--- src/rtl/frame_sched_pkg.sv ---
// Shared types and constants for the frame-synchronised object update scheduler.
// Command word layout, object ids, FSM states and power-on object positions.
package frame_sched_pkg;

    localparam int unsigned CMD_W      = 32;
    localparam int unsigned FIFO_DEPTH = 4;

    typedef enum logic [1:0] {
        PAD_L = 2'd0,
        PAD_R = 2'd1,
        BALL  = 2'd2,
        CLR   = 2'd3
    } obj_id_e;

    typedef struct packed {
        obj_id_e    id;
        logic [3:0] rsvd_hi;
        logic [9:0] x;
        logic [5:0] rsvd_lo;
        logic [9:0] y;
    } cmd_t;

    typedef enum logic {
        IDLE  = 1'b0,
        DRAIN = 1'b1
    } state_e;

    localparam int unsigned PAD_L_X = 16;
    localparam int unsigned PAD_L_Y = 224;
    localparam int unsigned PAD_R_X = 616;
    localparam int unsigned PAD_R_Y = 224;
    localparam int unsigned BALL_X  = 316;
    localparam int unsigned BALL_Y  = 236;

    function automatic int unsigned clamp(input int unsigned v, input int unsigned lim);
        return (v > lim) ? lim : v;
    endfunction

endpackage

--- src/rtl/cmd_fifo.sv ---
// Small show-ahead command queue with wrap-bit pointers; a pop frees a slot for a
// simultaneous push even when full.
module cmd_fifo #(
    parameter int unsigned WIDTH = 32,
    parameter int unsigned DEPTH = 4
) (
    input  logic                     clk_i,
    input  logic                     rst_i,
    input  logic                     push_i,
    input  logic [WIDTH-1:0]         wdata_i,
    input  logic                     pop_i,
    output logic [WIDTH-1:0]         rdata_o,
    output logic                     full_o,
    output logic                     empty_o,
    output logic [$clog2(DEPTH):0]   count_o
);

    localparam int unsigned AW = $clog2(DEPTH);

    logic [AW:0]      wptr_q, wptr_d;
    logic [AW:0]      rptr_q, rptr_d;
    logic [WIDTH-1:0] mem_q [DEPTH];
    logic [WIDTH-1:0] mem_d [DEPTH];
    logic             do_push;
    logic             do_pop;

    assign count_o = wptr_q - rptr_q;
    assign empty_o = (wptr_q == rptr_q);
    assign full_o  = (wptr_q[AW] != rptr_q[AW]) && (wptr_q[AW-1:0] == rptr_q[AW-1:0]);
    assign rdata_o = mem_q[rptr_q[AW-1:0]];

    assign do_pop  = pop_i & ~empty_o;
    assign do_push = push_i & (~full_o | do_pop);

    always_comb begin
        wptr_d = wptr_q;
        rptr_d = rptr_q;
        for (int i = 0; i < int'(DEPTH); i++) begin
            mem_d[i] = mem_q[i];
        end
        if (do_push) begin
            mem_d[wptr_q[AW-1:0]] = wdata_i;
            wptr_d = wptr_q + 1'b1;
        end
        if (do_pop) begin
            rptr_d = rptr_q + 1'b1;
        end
    end

    always_ff @(posedge clk_i) begin
        if (rst_i) begin
            wptr_q <= '0;
            rptr_q <= '0;
        end else begin
            wptr_q <= wptr_d;
            rptr_q <= rptr_d;
        end
    end

    // Storage needs no reset: the pointers alone define what is valid.
    always_ff @(posedge clk_i) begin
        mem_q <= mem_d;
    end

endmodule

--- src/rtl/frame_update_sched.sv ---
// Queues object-position commands from the UART and applies them only at frame start,
// at most MAX_PER_FRAME per frame, so positions never change during active video.
module frame_update_sched
    import frame_sched_pkg::*;
#(
    parameter int unsigned CORDW         = 10,
    parameter int unsigned H_RES         = 640,
    parameter int unsigned V_RES         = 480,
    parameter int unsigned MAX_PER_FRAME = 4
) (
    input  logic               i_clk,
    input  logic               rst,
    input  logic               valid_data,
    input  logic [31:0]        uart_buf,
    input  logic               n_vsync,
    output logic [2*CORDW-1:0] o_pos0,
    output logic [2*CORDW-1:0] o_pos1,
    output logic [2*CORDW-1:0] o_pos2,
    output logic               o_overflow,
    output logic               o_applying,
    output logic [15:0]        o_frame_cnt
);

    localparam int unsigned BW = $clog2(MAX_PER_FRAME + 1);
    localparam int unsigned CW = $clog2(FIFO_DEPTH) + 1;

    localparam logic [2*CORDW-1:0] POS0_DEF = {CORDW'(PAD_L_X), CORDW'(PAD_L_Y)};
    localparam logic [2*CORDW-1:0] POS1_DEF = {CORDW'(PAD_R_X), CORDW'(PAD_R_Y)};
    localparam logic [2*CORDW-1:0] POS2_DEF = {CORDW'(BALL_X), CORDW'(BALL_Y)};

    state_e            state_q, state_d;
    logic [BW-1:0]     budget_q, budget_d;
    logic              vs_q, vs_d;
    logic              fs_q, fs_d;
    logic [15:0]       frame_cnt_q, frame_cnt_d;
    logic              ovf_q, ovf_d;
    logic [2*CORDW-1:0] pos0_q, pos0_d;
    logic [2*CORDW-1:0] pos1_q, pos1_d;
    logic [2*CORDW-1:0] pos2_q, pos2_d;

    logic              fifo_full;
    logic              fifo_empty;
    logic [CW-1:0]     fifo_count;
    logic [CMD_W-1:0]  fifo_rdata;
    logic              pop;
    logic              push;
    logic              ovf_evt;
    logic              last_entry;
    cmd_t              cmd;
    logic [CORDW-1:0]  cx;
    logic [CORDW-1:0]  cy;
    logic [2*CORDW-1:0] cmd_pos;

    assign pop        = (state_q == DRAIN) && !fifo_empty && (budget_q < BW'(MAX_PER_FRAME));
    assign push       = valid_data && (!fifo_full || pop);
    assign ovf_evt    = valid_data && fifo_full && !pop;
    // The pop leaves the queue empty unless a new word lands in the same cycle.
    assign last_entry = (fifo_count == CW'(1)) && !push;

    cmd_fifo #(
        .WIDTH (CMD_W),
        .DEPTH (FIFO_DEPTH)
    ) u_cmd_fifo (
        .clk_i   (i_clk),
        .rst_i   (rst),
        .push_i  (push),
        .wdata_i (uart_buf),
        .pop_i   (pop),
        .rdata_o (fifo_rdata),
        .full_o  (fifo_full),
        .empty_o (fifo_empty),
        .count_o (fifo_count)
    );

    assign cmd     = cmd_t'(fifo_rdata);
    assign cx      = CORDW'(clamp(32'(cmd.x), H_RES - 1));
    assign cy      = CORDW'(clamp(32'(cmd.y), V_RES - 1));
    assign cmd_pos = {cx, cy};

    always_comb begin
        vs_d        = n_vsync;
        fs_d        = vs_q && !n_vsync;
        frame_cnt_d = fs_q ? frame_cnt_q + 16'd1 : frame_cnt_q;
        state_d     = state_q;
        budget_d    = budget_q;
        ovf_d       = ovf_q;
        pos0_d      = pos0_q;
        pos1_d      = pos1_q;
        pos2_d      = pos2_q;

        unique case (state_q)
            IDLE: begin
                if (fs_q && !fifo_empty) begin
                    state_d  = DRAIN;
                    budget_d = '0;
                end
            end
            DRAIN: begin
                if (pop) begin
                    budget_d = budget_q + 1'b1;
                    if (last_entry || budget_q == BW'(MAX_PER_FRAME - 1)) begin
                        state_d = IDLE;
                    end
                end else begin
                    state_d = IDLE;
                end
            end
            default: state_d = IDLE;
        endcase

        if (pop) begin
            unique case (cmd.id)
                PAD_L: pos0_d = cmd_pos;
                PAD_R: pos1_d = cmd_pos;
                BALL:  pos2_d = cmd_pos;
                CLR: begin
                    pos0_d = POS0_DEF;
                    pos1_d = POS1_DEF;
                    pos2_d = POS2_DEF;
                    ovf_d  = 1'b0;
                end
                default: ;
            endcase
        end
        // A drop in the same cycle wins over a clear.
        if (ovf_evt) begin
            ovf_d = 1'b1;
        end
    end

    always_ff @(posedge i_clk) begin
        if (rst) begin
            state_q     <= IDLE;
            budget_q    <= '0;
            vs_q        <= 1'b1;
            fs_q        <= 1'b0;
            frame_cnt_q <= '0;
            ovf_q       <= 1'b0;
            pos0_q      <= POS0_DEF;
            pos1_q      <= POS1_DEF;
            pos2_q      <= POS2_DEF;
        end else begin
            state_q     <= state_d;
            budget_q    <= budget_d;
            vs_q        <= vs_d;
            fs_q        <= fs_d;
            frame_cnt_q <= frame_cnt_d;
            ovf_q       <= ovf_d;
            pos0_q      <= pos0_d;
            pos1_q      <= pos1_d;
            pos2_q      <= pos2_d;
        end
    end

    assign o_pos0      = pos0_q;
    assign o_pos1      = pos1_q;
    assign o_pos2      = pos2_q;
    assign o_overflow  = ovf_q;
    assign o_applying  = (state_q == DRAIN);
    assign o_frame_cnt = frame_cnt_q;

endmodule

--- config.mk ---
export PLATFORM = asap7
export DESIGN_NAME = frame_update_sched
export DESIGN_NICKNAME = d
export VERILOG_FILES = /design/src/rtl/frame_sched_pkg.sv /design/src/rtl/cmd_fifo.sv /design/src/rtl/frame_update_sched.sv
export SDC_FILE = /design/constraint.sdc
export NUM_CORES = 1
export LEC_CHECK = 0
export ABC_CLOCK_PERIOD_IN_PS = 1388
export BUFFER_PORTS_ARGS = -buffer_cell BUFx3_ASAP7_75t_R
export CELL_PAD_IN_SITES_DETAIL_PLACEMENT = 1
export CELL_PAD_IN_SITES_GLOBAL_PLACEMENT = 1
export CORE_MARGIN = 1
export CORE_UTILIZATION = 40
export CORNER = WC
export DETAILED_ROUTE_END_ITERATION = 8
export PLACE_DENSITY_LB_ADDON = 0.2
export SYNTH_ARGS = -nofsm -noshare
export SYNTH_HDL_FRONTEND = slang
export SYNTH_SLANG_ARGS = --single-unit
--- constraint.sdc ---
# times in ps, capacitances in fF
create_clock -name i_clk -period 1388 [get_ports i_clk]
set_input_delay 277.6 -clock i_clk [delete_from_list [all_inputs] [get_ports i_clk]]
set_output_delay 277.6 -clock i_clk [all_outputs]
set_load 0.5 [all_outputs]
==> results by group, run 1 <==
Layout
  – Layout Utilization: 45.0%
  – Layout overhead on the synthesized area: 10.0%
  – Post-layout nets: 1038
  – Antenna diodes: 0
  – Fill count: 1892
  – Post-Layout Cell Count: 1140
  – Share of cells above drive strength 1: 26.5%

Worst hold path
  – Hold Crit Start: vs_q$_SDFF_PP1_
  – HP Class: reg2reg

Worst setup path
  – Worst R2R Path Depth: 7
  – Setup CP Type: reg2reg
  – R2r startpoint: u_cmd_fifo.rptr_q[1]$_SDFFE_PP0P_
  – CP Data Arrival Time: 876 ps
  – Critical path capture point type: flop
  – CP required: 1492 ps
  – Worst setup path endpoint: u_cmd_fifo.mem_q[102]$_DFFE_PP_
  – CP Launch Type: flop
  – Critical path peak fanout: 41
  – CP Launch Point: u_cmd_fifo.rptr_q[1]$_SDFFE_PP0P_
  – R2r setup slk: 615 ps
  – R2R Path End: u_cmd_fifo.mem_q[102]$_DFFE_PP_

Place
  – Dpl ws: 597 ps
  – Port Buffers: 100
  – Placed wire-length estimate: 1790 µm
  – GP Congestion: 0.550
  – Inst Count DP: 1108

STA
  – Peak Freq: 1290 MHz
  – Slew Limit Fails: 0
  – Final setup violating endpoints: 0
  – Final period util: 55.7%
  – Worst Skew: 9.08 ps
  – Final setup margin: 615 ps
  – RSZ-0062 raised after global routing: false
  – Worst slew pin tran: 216 ps
  – Setup TNS: 0 ps
  – Crit path time final: 773 ps
  – Final hold vios: 0
  – Worst slew margin: 32.6%

Pwr
  – Total power: 0.324 mW
  – Seq pwr share: 46.6%
  – Clk pwr share: 36.5%
  – Leak: 1720 nW
  – Sw Ratio: 25.0%
  – Pint: 0.242 mW
  – NetSw: 0.0810 mW
  – Peak supply drop: 1020 µV
  – Power density over the cells: 2460 nW/µm²
  – Comb power frac: 16.9%

Synthesis
  – Register area share after synthesis: 42.4%
  – Post-synth top flop: DFFHQNx1
  – Syn. warnings: 1
  – Average cell area after synthesis: 0.124 µm²
  – Mapped Area: 120 µm²
  – Asr flop ratio synth: 0%
  – Synthesis-stage register bit count: 174
  – Unique masters post-synth: 40
  – Mapped Cells: 967

Detailed routing
  – Pre-Repair DR Iteration Count: 4
  – DR vias: 8279
  – Post-DRT Antenna Nets: 0
  – Routed WL: 2680 µm
  – First DRT Iteration DRCs: 196
  – Remaining DRCs: 0
  – Average wire per standard cell: 2.35 µm
  – Vias per inst: 7.26

Clock network
  – Hold Buf Count CTS: 0
  – CTS Buf Count: 17
  – CTS sink count: 174
  – H-tree levels: 4
  – Setup repair bufs after CTS: 0
  – TritonCTS clock tree: built
  – Clock Tree Buf Depth: 2
  – CTS resizes: 0
  – Clk slew on worst S/H paths: 25 ps
  – Clk Latency, worst-skew pair: 128 ps
  – Clk Tree Root Cell: BUFx4

Floorplanning
  – Io pins: 114
  – Starting Density: 40.9%
  – Core Region: 293 µm²
  – Die area: 373 µm²
  – Die Y-Extent: 19.3 µm
  – Row count: 63
  – DIE WIDTH: 19.3 µm

Global route
  – M4 Usage GRT: 2.15%
  – Most crowded layer after global routing: M2
  – Largest net degree at the start of global routing: 52
  – GRT Util Overall: 8.85%
  – Vias in the first global route: 7776
  – First-pass GRT wire length: 4140 µm
  – M3 GRT Util: 17.0%
  – M2 GRT Util: 21.7%
  – GR Overflow Total: 0

Run
  – Max Cap Viol: 0

Outcome
  – Result of the run: complete, no violations
## critical path: stages, from the launching register on
cell and delay [ps]:
DFFHQNx3 194, XNOR2x2 78, NAND2x1 25, OA211x2 90
BUFx2 105, NAND2x1 114, BUFx2 91, AO21x1 44
## placed cells by master, fill, tap and decap left out, drive strengths merged, types with 9 or more instances in the layout
master  count
DFFHQN    174
OA21       19
AO32       29
AND2       24
OR4        15
AND3      110
OR3        17
INV       175
OA211      40
NAND2      69
OR2         9
AO21      109
BUF       138
AO211      13
NOR2       11
## metal layers
metal  vias to the layer above  wire, µm
M7                           -         2
M6                           2         0
M5                           2        65
M4                          69       178
M3                         317      1230
M2                        4606      1200
M1                        3283         -
## synth_stat cells (13+ instances only)
master    count  area share [%]
OA21x2       19             1.6
OR4x1        15             1.3
AND3x1      110             8.0
NAND2x1      69             5.0
AO32x1       29             2.8
INVx1       169             6.2
AO211x2      13             2.5
OA211x2      40             3.9
OR3x1        17             1.2
DFFHQNx1    174              42
AO21x1      109             8.0
BUFx3        17             1.2
BUFx2        74             4.5
AND2x2       23             1.7
## cell families (layout without fill, tap and decap cells)
group	after synthesis	in the layout	synth area share (%)
xor gates and xnor gates	9	9	1.21
AOI/OAI and AO/OA	244	244	23.0
DFF	174	174	42.4
other	1	3	0.0365
buffers and inverters	269	314	13.1
and+or+nand+nor	269	269	20.2
adders and majority gates	1	1	0.170
## flip-flops by register name, summed over array words and instances, names as in the netlist
signal             count
u_cmd_fifo.mem_q      88
o_pos0                19
o_pos1                19
o_pos2                19
o_frame_cnt           16
budget_q               3
u_cmd_fifo.rptr_q      3
u_cmd_fifo.wptr_q      3
fs_q                   1
o_applying             1
o_overflow             1
vs_q                   1
## cell type report
cell class / instances / area, µm² / share of cell area, %
timing repair buffer: 111 / 9.59 / 7.28
multi-input combinational: 523 / 53.3 / 40.5
sequential: 174 / 50.8 / 38.5
clock inverter: 5 / 0.744 / 0.564
inverter: 171 / 7.55 / 5.73
clock buffer: 27 / 5.95 / 4.51
tap: 126 / 3.67 / 2.79
tie: 3 / 0.131 / 0.0996
## power by group through the flow
stage | sequential [mW] | clock, mW | combinational, mW
final | 0.151 | 0.118 | 0.0547
after detailed placement | 0.155 | 0 | 0.0544
after CTS | 0.151 | 0.120 | 0.0548
after floorplan | 0.155 | 0 | 0.0466
after global placement | 0.155 | 0 | 0.0540
after global routing | 0.152 | 0.123 | 0.0581
## worst min-delay path by stage
stage	slack, ps	end	depth (start not counted)
floorplan	78	o_pos1[5]$_SDFFE_PP1P_	1
global placement	83	fs_q$_SDFF_PP0_	2
detailed placement	84	fs_q$_SDFF_PP0_	2
CTS	83	fs_q$_SDFF_PP0_	2
global route	87	fs_q$_SDFF_PP0_	2
finish	82	fs_q$_SDFF_PP0_	2
## metrics by stage
step                      hold slack [ps]  area [µm²]
after floorplan                      78.5         120
after global placement               82.7         125
after detailed placement             83.8         125
after CTS                            83.2         132
after global routing                 86.5         132
final                                82.4         132
Power figures use the tool's default switching activity.
==> run 2: changes to the inputs <==
--- a/config.mk
+++ b/config.mk
@@ -5,7 +5,8 @@
 export SDC_FILE = /design/constraint.sdc
 export NUM_CORES = 1
 export LEC_CHECK = 0
-export ABC_CLOCK_PERIOD_IN_PS = 1388
+export ABC_AREA = 1
+export ABC_CLOCK_PERIOD_IN_PS = 740
 export BUFFER_PORTS_ARGS = -buffer_cell BUFx3_ASAP7_75t_R
 export CELL_PAD_IN_SITES_DETAIL_PLACEMENT = 1
 export CELL_PAD_IN_SITES_GLOBAL_PLACEMENT = 1
==> constraint.sdc (replaced) <==
# times in ps, capacitances in fF
create_clock -name i_clk -period 740 [get_ports i_clk]
set_input_delay 148 -clock i_clk [delete_from_list [all_inputs] [get_ports i_clk]]
set_output_delay 148 -clock i_clk [all_outputs]
set_load 0.5 [all_outputs]
==> results by group, run 2 <==
Global route
  – GR Overflow Total: 0 (unchanged)
  – GRT Util Overall: 7.94% (was 8.85%)
  – M4 Usage GRT: 2.21% (was 2.15%)
  – First-pass GRT wire length: 3840 µm (was 4140 µm)
  – Largest net degree at the start of global routing: 45 (was 52)
  – M2 GRT Util: 20.0% (was 21.7%)
  – Vias in the first global route: 7385 (was 7776)
  – Most crowded layer after global routing: M2 (unchanged)
  – M3 GRT Util: 14.8% (was 17.0%)

Worst setup path
  – CP required: 859 ps (was 1492 ps)
  – R2r startpoint: u_cmd_fifo.rptr_q[0]$_SDFFE_PP0P_ (was u_cmd_fifo.rptr_q[1]$_SDFFE_PP0P_)
  – Critical path capture point type: flop (unchanged)
  – Worst R2R Path Depth: 8 (was 7)
  – CP Launch Type: flop (unchanged)
  – R2R Path End: o_pos0[6]$_SDFFE_PP1P_ (was u_cmd_fifo.mem_q[102]$_DFFE_PP_)
  – Critical path peak fanout: 32 (was 41)
  – CP Launch Point: u_cmd_fifo.rptr_q[0]$_SDFFE_PP0P_ (was u_cmd_fifo.rptr_q[1]$_SDFFE_PP0P_)
  – R2r setup slk: 79 ps (was 615 ps)
  – Worst setup path endpoint: o_pos0[6]$_SDFFE_PP1P_ (was u_cmd_fifo.mem_q[102]$_DFFE_PP_)
  – CP Data Arrival Time: 780 ps (was 876 ps)
  – Setup CP Type: reg2reg (unchanged)

Pwr
  – Peak supply drop: 1380 µV (was 1020 µV)
  – Leak: 1740 nW (was 1720 nW)
  – Power density over the cells: 4410 nW/µm² (was 2460 nW/µm²)

Layout
  – Most common cell after layout, fill and taps aside: DFFHQNx1 (unchanged)
  – Post-layout nets: 1044 (was 1038)
  – Flip-flop count of the largest register after layout: 88 (unchanged)
  – Layout Utilization: 45.7% (was 45.0%)
  – Antenna diodes: 0 (unchanged)
  – Largest register by flop count: u_cmd_fifo.mem_q (unchanged)
  – Layout overhead on the synthesized area: 12.6% (was 10.0%)
  – Share of cells above drive strength 1: 19.8% (was 26.5%)
  – Commonest non-fill, non-tap cells in the layout: DFFHQNx1, NAND2x1, OAI21x1 (was DFFHQNx1, INVx1, AND3x1)
  – Fin area: 138 µm² (was 132 µm²)

Place
  – GP Congestion: 0.545 (was 0.550)
  – Placed wire-length estimate: 1730 µm (was 1790 µm)
  – Dpl ws: 82.5 ps (was 597 ps)
  – Port Buffers: 100 (unchanged)
  – Placed Area: 130 µm² (was 125 µm²)

Detailed routing
  – Routed WL: 2380 µm (was 2680 µm)
  – Remaining DRCs: 0 (unchanged)
  – Average wire per standard cell: 2.07 µm (was 2.35 µm)
  – Post-DRT Antenna Nets: 0 (unchanged)
  – Vias per inst: 6.71 (was 7.26)
  – First DRT Iteration DRCs: 89 (was 196)
  – Pre-Repair DR Iteration Count: 3 (was 4)
  – DR vias: 7707 (was 8279)

Synthesis
  – Mapped Cells: 932 (was 967)
  – Syn. warnings: 1 (unchanged)
  – Synth top area cells: DFFHQNx1, OAI21x1, NAND2x1 (was DFFHQNx1, AND3x1, AO21x1)
  – Average cell area after synthesis: 0.131 µm² (was 0.124 µm²)
  – XOR/XNOR Fraction of Synth Area: 0.537% (was 1.21%)
  – Register area share after synthesis: 41.5% (was 42.4%)
  – Largest family of logic cells by synthesized area: compound AO/OA/AOI/OAI gates (unchanged)
  – Asr flop ratio synth: 0% (unchanged)
  – Synth top area share: 41.5% (was 42.4%)
  – Count leader, synth: DFFHQNx1 (unchanged)
  – Post-synth top flop: DFFHQNx1 (unchanged)
  – Adder-cell share of the synthesized area: 0.167% (was 0.170%)
  – Synthesis-stage register bit count: 174 (unchanged)
  – Synth area leader: DFFHQNx1 (unchanged)
  – Unique masters post-synth: 38 (was 40)
  – Commonest cells in the synthesized netlist: DFFHQNx1, NAND2x1, OAI21x1 (was DFFHQNx1, INVx1, AND3x1)
  – Mapped Area: 122 µm² (was 120 µm²)
  – Post-synthesis compound-gate area fraction: 29.1% (was 23.0%)
  – Post-synthesis simple-gate area fraction: 20.2% (about the same)

Floorplanning
  – Row count: 64 (was 63)
  – DIE WIDTH: 19.5 µm (was 19.3 µm)
  – Core Region: 301 µm² (was 293 µm²)
  – Starting Density: 40.6% (was 40.9%)
  – Die Y-Extent: 19.5 µm (was 19.3 µm)
  – Die area: 380 µm² (was 373 µm²)
  – Io pins: 114 (unchanged)

Clock network
  – Setup repair bufs after CTS: 0 (unchanged)
  – Clk Tree Root Cell: BUFx4 (unchanged)
  – CTS Buf Count: 17 (unchanged)
  – Clock Tree Buf Depth: 2 (unchanged)
  – CTS resizes: 0 (unchanged)
  – Clk slew on worst S/H paths: 29 ps (was 25 ps)
  – TritonCTS clock tree: built (unchanged)
  – Hold Buf Count CTS: 0 (unchanged)
  – H-tree levels: 4 (unchanged)
  – Clk Latency, worst-skew pair: 129 ps (was 128 ps)
  – CTS sink count: 174 (unchanged)

STA
  – Final setup violating endpoints: 0 (unchanged)
  – Hold slack final: 54.8 ps (was 82.4 ps)
  – Peak Freq: 1510 MHz (was 1290 MHz)
  – Worst Skew: 11.1 ps (was 9.08 ps)
  – Setup TNS: 0 ps (unchanged)
  – Crit path time final: 661 ps (was 773 ps)
  – Final period util: 89.4% (was 55.7%)
  – Worst slew margin: 36.4% (was 32.6%)
  – Final hold vios: 0 (unchanged)
  – RSZ-0062 raised after global routing: false (unchanged)
  – Final setup margin: 78.6 ps (was 615 ps)
  – Worst slew pin tran: 203 ps (was 216 ps)
  – Slew Limit Fails: 0 (unchanged)

Run
  – Max Cap Viol: 0 (unchanged)

Outcome
  – Result of the run: complete, no violations (unchanged)

Worst hold path
  – HP Class: in2reg (was reg2reg)
[run 2: per-stage QoR]
step,power [mW],std cells
2_1_floorplan,0.401,934
3_3_place_gp,0.416,1116
3_5_place_dp,0.418,1116
4_1_cts,0.613,1148
5_1_grt,0.627,1148
6_report,0.608,1148
[run 2: how the worst min path moves through the flow]
stage | cells past startpoint | end | startpoint | slack (ps)
2_1_floorplan | 1 | fs_q$_SDFF_PP0_ | vs_q$_SDFF_PP1_ | 70
6_report | 3 | fs_q$_SDFF_PP0_ | n_vsync | 55
5_1_grt | 3 | u_cmd_fifo.mem_q[38]$_DFFE_PP_ | uart_buf[6] | 46
3_3_place_gp | 1 | fs_q$_SDFF_PP0_ | vs_q$_SDFF_PP1_ | 71
3_5_place_dp | 1 | fs_q$_SDFF_PP0_ | vs_q$_SDFF_PP1_ | 72
4_1_cts | 3 | u_cmd_fifo.mem_q[102]$_DFFE_PP_ | uart_buf[6] | 52
[run 2: report_power, final]
group          switching [mW]  leakage [nW]  internal, mW  total, mW
Combinational          0.0574          1120        0.0403     0.0988
Sequential             0.0297           507         0.280      0.310
Clock                  0.0974           113         0.101      0.199
Total                   0.184          1740         0.421      0.608
[run 2: cell type report]
type                    count  area (µm²)
inverters                 110        4.94
fillers                  1945         164
flip-flops and latches    174        50.8
repair buffers            111        9.65
clock inverters            13        3.21
clock buffers              19        4.01
well taps                 128        3.73
tie cells                   3       0.131
multi-input cells         590        61.2
[run 2: worst max-delay path: stages, from the launching register on]
cell and delay [ps]:
DFFHQNx3 160, INVx3 107, NOR2x1 46, OAI22x1 62, NOR2x2 61, NOR2x2 73, NOR2x2 79, AOI21x1 35
OAI21x1 21
[run 2: cell families after synthesis]
family          Yosys count
compound gates          317
xor+xnor                  4
fa+ha+maj                 1
buf+inv                 167
flops                   174
other cells               1
simple gates            268
[run 2: metal layers]
metal	wire, µm	part of all wire, %	up-vias
M1	-	-	3157
M2	1130	47	4257
M3	1080	45	240
M4	119	5.0	53
M5	49	2.1	0
M6	0	0	0
M7	0	0	-
==> run 3: changes to the inputs <==
--- a/config.mk
+++ b/config.mk
@@ -11,8 +11,9 @@
 export CELL_PAD_IN_SITES_DETAIL_PLACEMENT = 1
 export CELL_PAD_IN_SITES_GLOBAL_PLACEMENT = 1
 export CORE_MARGIN = 1
-export CORE_UTILIZATION = 40
+export CORE_UTILIZATION = 45
 export CORNER = WC
+export CTS_BUF_LIST = BUFx8_ASAP7_75t_R
 export DETAILED_ROUTE_END_ITERATION = 8
 export PLACE_DENSITY_LB_ADDON = 0.2
 export SYNTH_ARGS = -nofsm -noshare
==> results by group, run 3 (synthesis gave the netlist of run 2 again) <==
Layout
  – Share of cells above drive strength 1: 19.6% (was 19.8%)
  – Largest register by flop count: u_cmd_fifo.mem_q (unchanged)
  – Layout Utilization: 50.8% (was 45.7%)
  – Post-layout nets: 1041 (was 1044)
  – Commonest non-fill, non-tap cells in the layout: DFFHQNx1, NAND2x1, OAI21x1 (unchanged)
  – Most common cell after layout, fill and taps aside: DFFHQNx1 (unchanged)
  – Layout overhead on the synthesized area: 10.4% (was 12.6%)
  – Antenna diodes: 0 (unchanged)
  – Flip-flop count of the largest register after layout: 88 (unchanged)

Worst hold path
  – HP Class: reg2reg (was in2reg)
  – Hold Path Depth: 1 (was 3)

Clock network
  – Clk Tree Root Cell: BUFx8 (was BUFx4)
  – Clock Tree Buf Depth: 2 (unchanged)
  – Clk Latency, worst-skew pair: 94 ps (was 129 ps)
  – CTS sink count: 174 (unchanged)
  – Clk slew on worst S/H paths: 28 ps (was 29 ps)
  – TritonCTS clock tree: built (unchanged)
  – H-tree levels: 4 (unchanged)
  – Setup repair bufs after CTS: 0 (unchanged)
  – CTS resizes: 0 (unchanged)
  – Hold Buf Count CTS: 0 (unchanged)
  – CTS Buf Count: 17 (unchanged)

Global route
  – Vias in the first global route: 7503 (was 7385)
  – First-pass GRT wire length: 3730 µm (was 3840 µm)
  – GR Overflow Total: 0 (unchanged)
  – GRT Util Overall: 8.48% (was 7.94%)
  – Largest net degree at the start of global routing: 46 (was 45)

Floorplanning
  – Die Y-Extent: 18.5 µm (was 19.5 µm)
  – Starting Density: 46.0% (was 40.6%)
  – Row count: 60 (was 64)
  – Die area: 342 µm² (was 380 µm²)
  – Io pins: 114 (unchanged)
  – Core Region: 266 µm² (was 301 µm²)
  – DIE WIDTH: 18.5 µm (was 19.5 µm)

STA
  – Slew Limit Fails: 0 (unchanged)
  – Worst slew pin tran: 267 ps (was 203 ps)
  – Final hold vios: 0 (unchanged)
  – Final period util: 81.0% (was 89.4%)
  – Crit path time final: 599 ps (was 661 ps)
  – Hold slack final: 72.3 ps (was 54.8 ps)
  – Final setup margin: 141 ps (was 78.6 ps)
  – Final setup violating endpoints: 0 (unchanged)
  – RSZ-0062 raised after global routing: false (unchanged)
  – Worst slew margin: 16.7% (was 36.4%)
  – Worst Skew: 7.59 ps (was 11.1 ps)
  – Setup TNS: 0 ps (unchanged)
  – Peak Freq: 1670 MHz (was 1510 MHz)

Place
  – Port Buffers: 100 (unchanged)
  – Placed wire-length estimate: 1680 µm (was 1730 µm)
  – Dpl ws: 150 ps (was 82.5 ps)
  – GP Congestion: 0.539 (was 0.545)

Detailed routing
  – DR vias: 7762 (was 7707)
  – Routed WL: 2350 µm (was 2380 µm)
  – Remaining DRCs: 0 (unchanged)
  – First DRT Iteration DRCs: 117 (was 89)
  – Average wire per standard cell: 2.06 µm (was 2.07 µm)
  – Post-DRT Antenna Nets: 0 (unchanged)
  – Pre-Repair DR Iteration Count: 4 (was 3)
  – Vias per inst: 6.83 (was 6.71)

Pwr
  – Peak supply drop: 1690 µV (was 1380 µV)
  – Leak: 1710 nW (was 1740 nW)
  – Power density over the cells: 4230 nW/µm² (was 4410 nW/µm²)

Worst setup path
  – Setup CP Type: reg2reg (unchanged)
  – CP required: 807 ps (was 859 ps)
  – CP Launch Type: flop (unchanged)
  – Worst R2R Path Depth: 10 (was 8)
  – Critical path peak fanout: 32 (unchanged)
  – CP Data Arrival Time: 666 ps (was 780 ps)
  – Critical path capture point type: flop (unchanged)

Run
  – Max Cap Viol: 0 (unchanged)

Outcome
  – Result of the run: complete, no violations (unchanged)
run 3: cell types whose count changed in the layout (fill, tap and decap cells not counted), sizes merged:
cell and change:
BUF -3, INV +6, CKINVDC -6
run 3: worst paths after layout:
path	start	endpoint	slack [ps]
max	u_cmd_fifo.rptr_q[0]$_SDFFE_PP0P_	o_pos1[0]$_SDFFE_PP0P_	141
min reg2reg	vs_q$_SDFF_PP1_	fs_q$_SDFF_PP0_	72
min	vs_q$_SDFF_PP1_	fs_q$_SDFF_PP0_	72
max reg2reg	u_cmd_fifo.rptr_q[0]$_SDFFE_PP0P_	o_pos1[0]$_SDFFE_PP0P_	141
run 3: report_power, final:
part	total [mW]	switching [mW]	internal [mW]
registers	0.310	0.0296	0.280
logic	0.0991	0.0577	0.0402
clock network	0.163	0.0861	0.0766
run 3: metrics by stage:
step	total power, mW	cell area [µm²]	cells
finish	0.572	135	1137
global route	0.588	135	1137
CTS	0.575	135	1137
detailed placement	0.418	130	1105
global placement	0.416	130	1105
floorplan	0.401	122	934
run 3: critical path: stages, from the launching register on:
cell and delay (ps):
DFFHQNx2 112, BUFx3 89, OAI21x1 36, NOR2x1 24, NOR2x1 46, INVx1 28, NOR2x1 21, AOI21x1 31
INVx1 103, OAI21x1 53, AOI21x1 25
run 3: final cells by class:
| class | instances | area (µm²) |
|---|---|---|
| Sequential cell | 174 | 50.8 |
| Inverter | 110 | 4.94 |
| Tap cell | 120 | 3.50 |
| Fill cell | 1782 | 131 |
| Clock buffer | 19 | 3.32 |
| Tie cell | 3 | 0.131 |
| Clock inverter | 13 | 1.74 |
| Multi-Input combinational cell | 590 | 61.2 |
| Timing Repair Buffer | 108 | 9.40 |
run 3: metal layers:
metal	track usage [%]	vias up	wire [µm]
M1	-	3151	-
M2	20.3	4314	1030
M3	17.1	239	1140
M4	1.83	58	121
M5	2.17	0	53
M6	0	0	0
M7	0	-	0
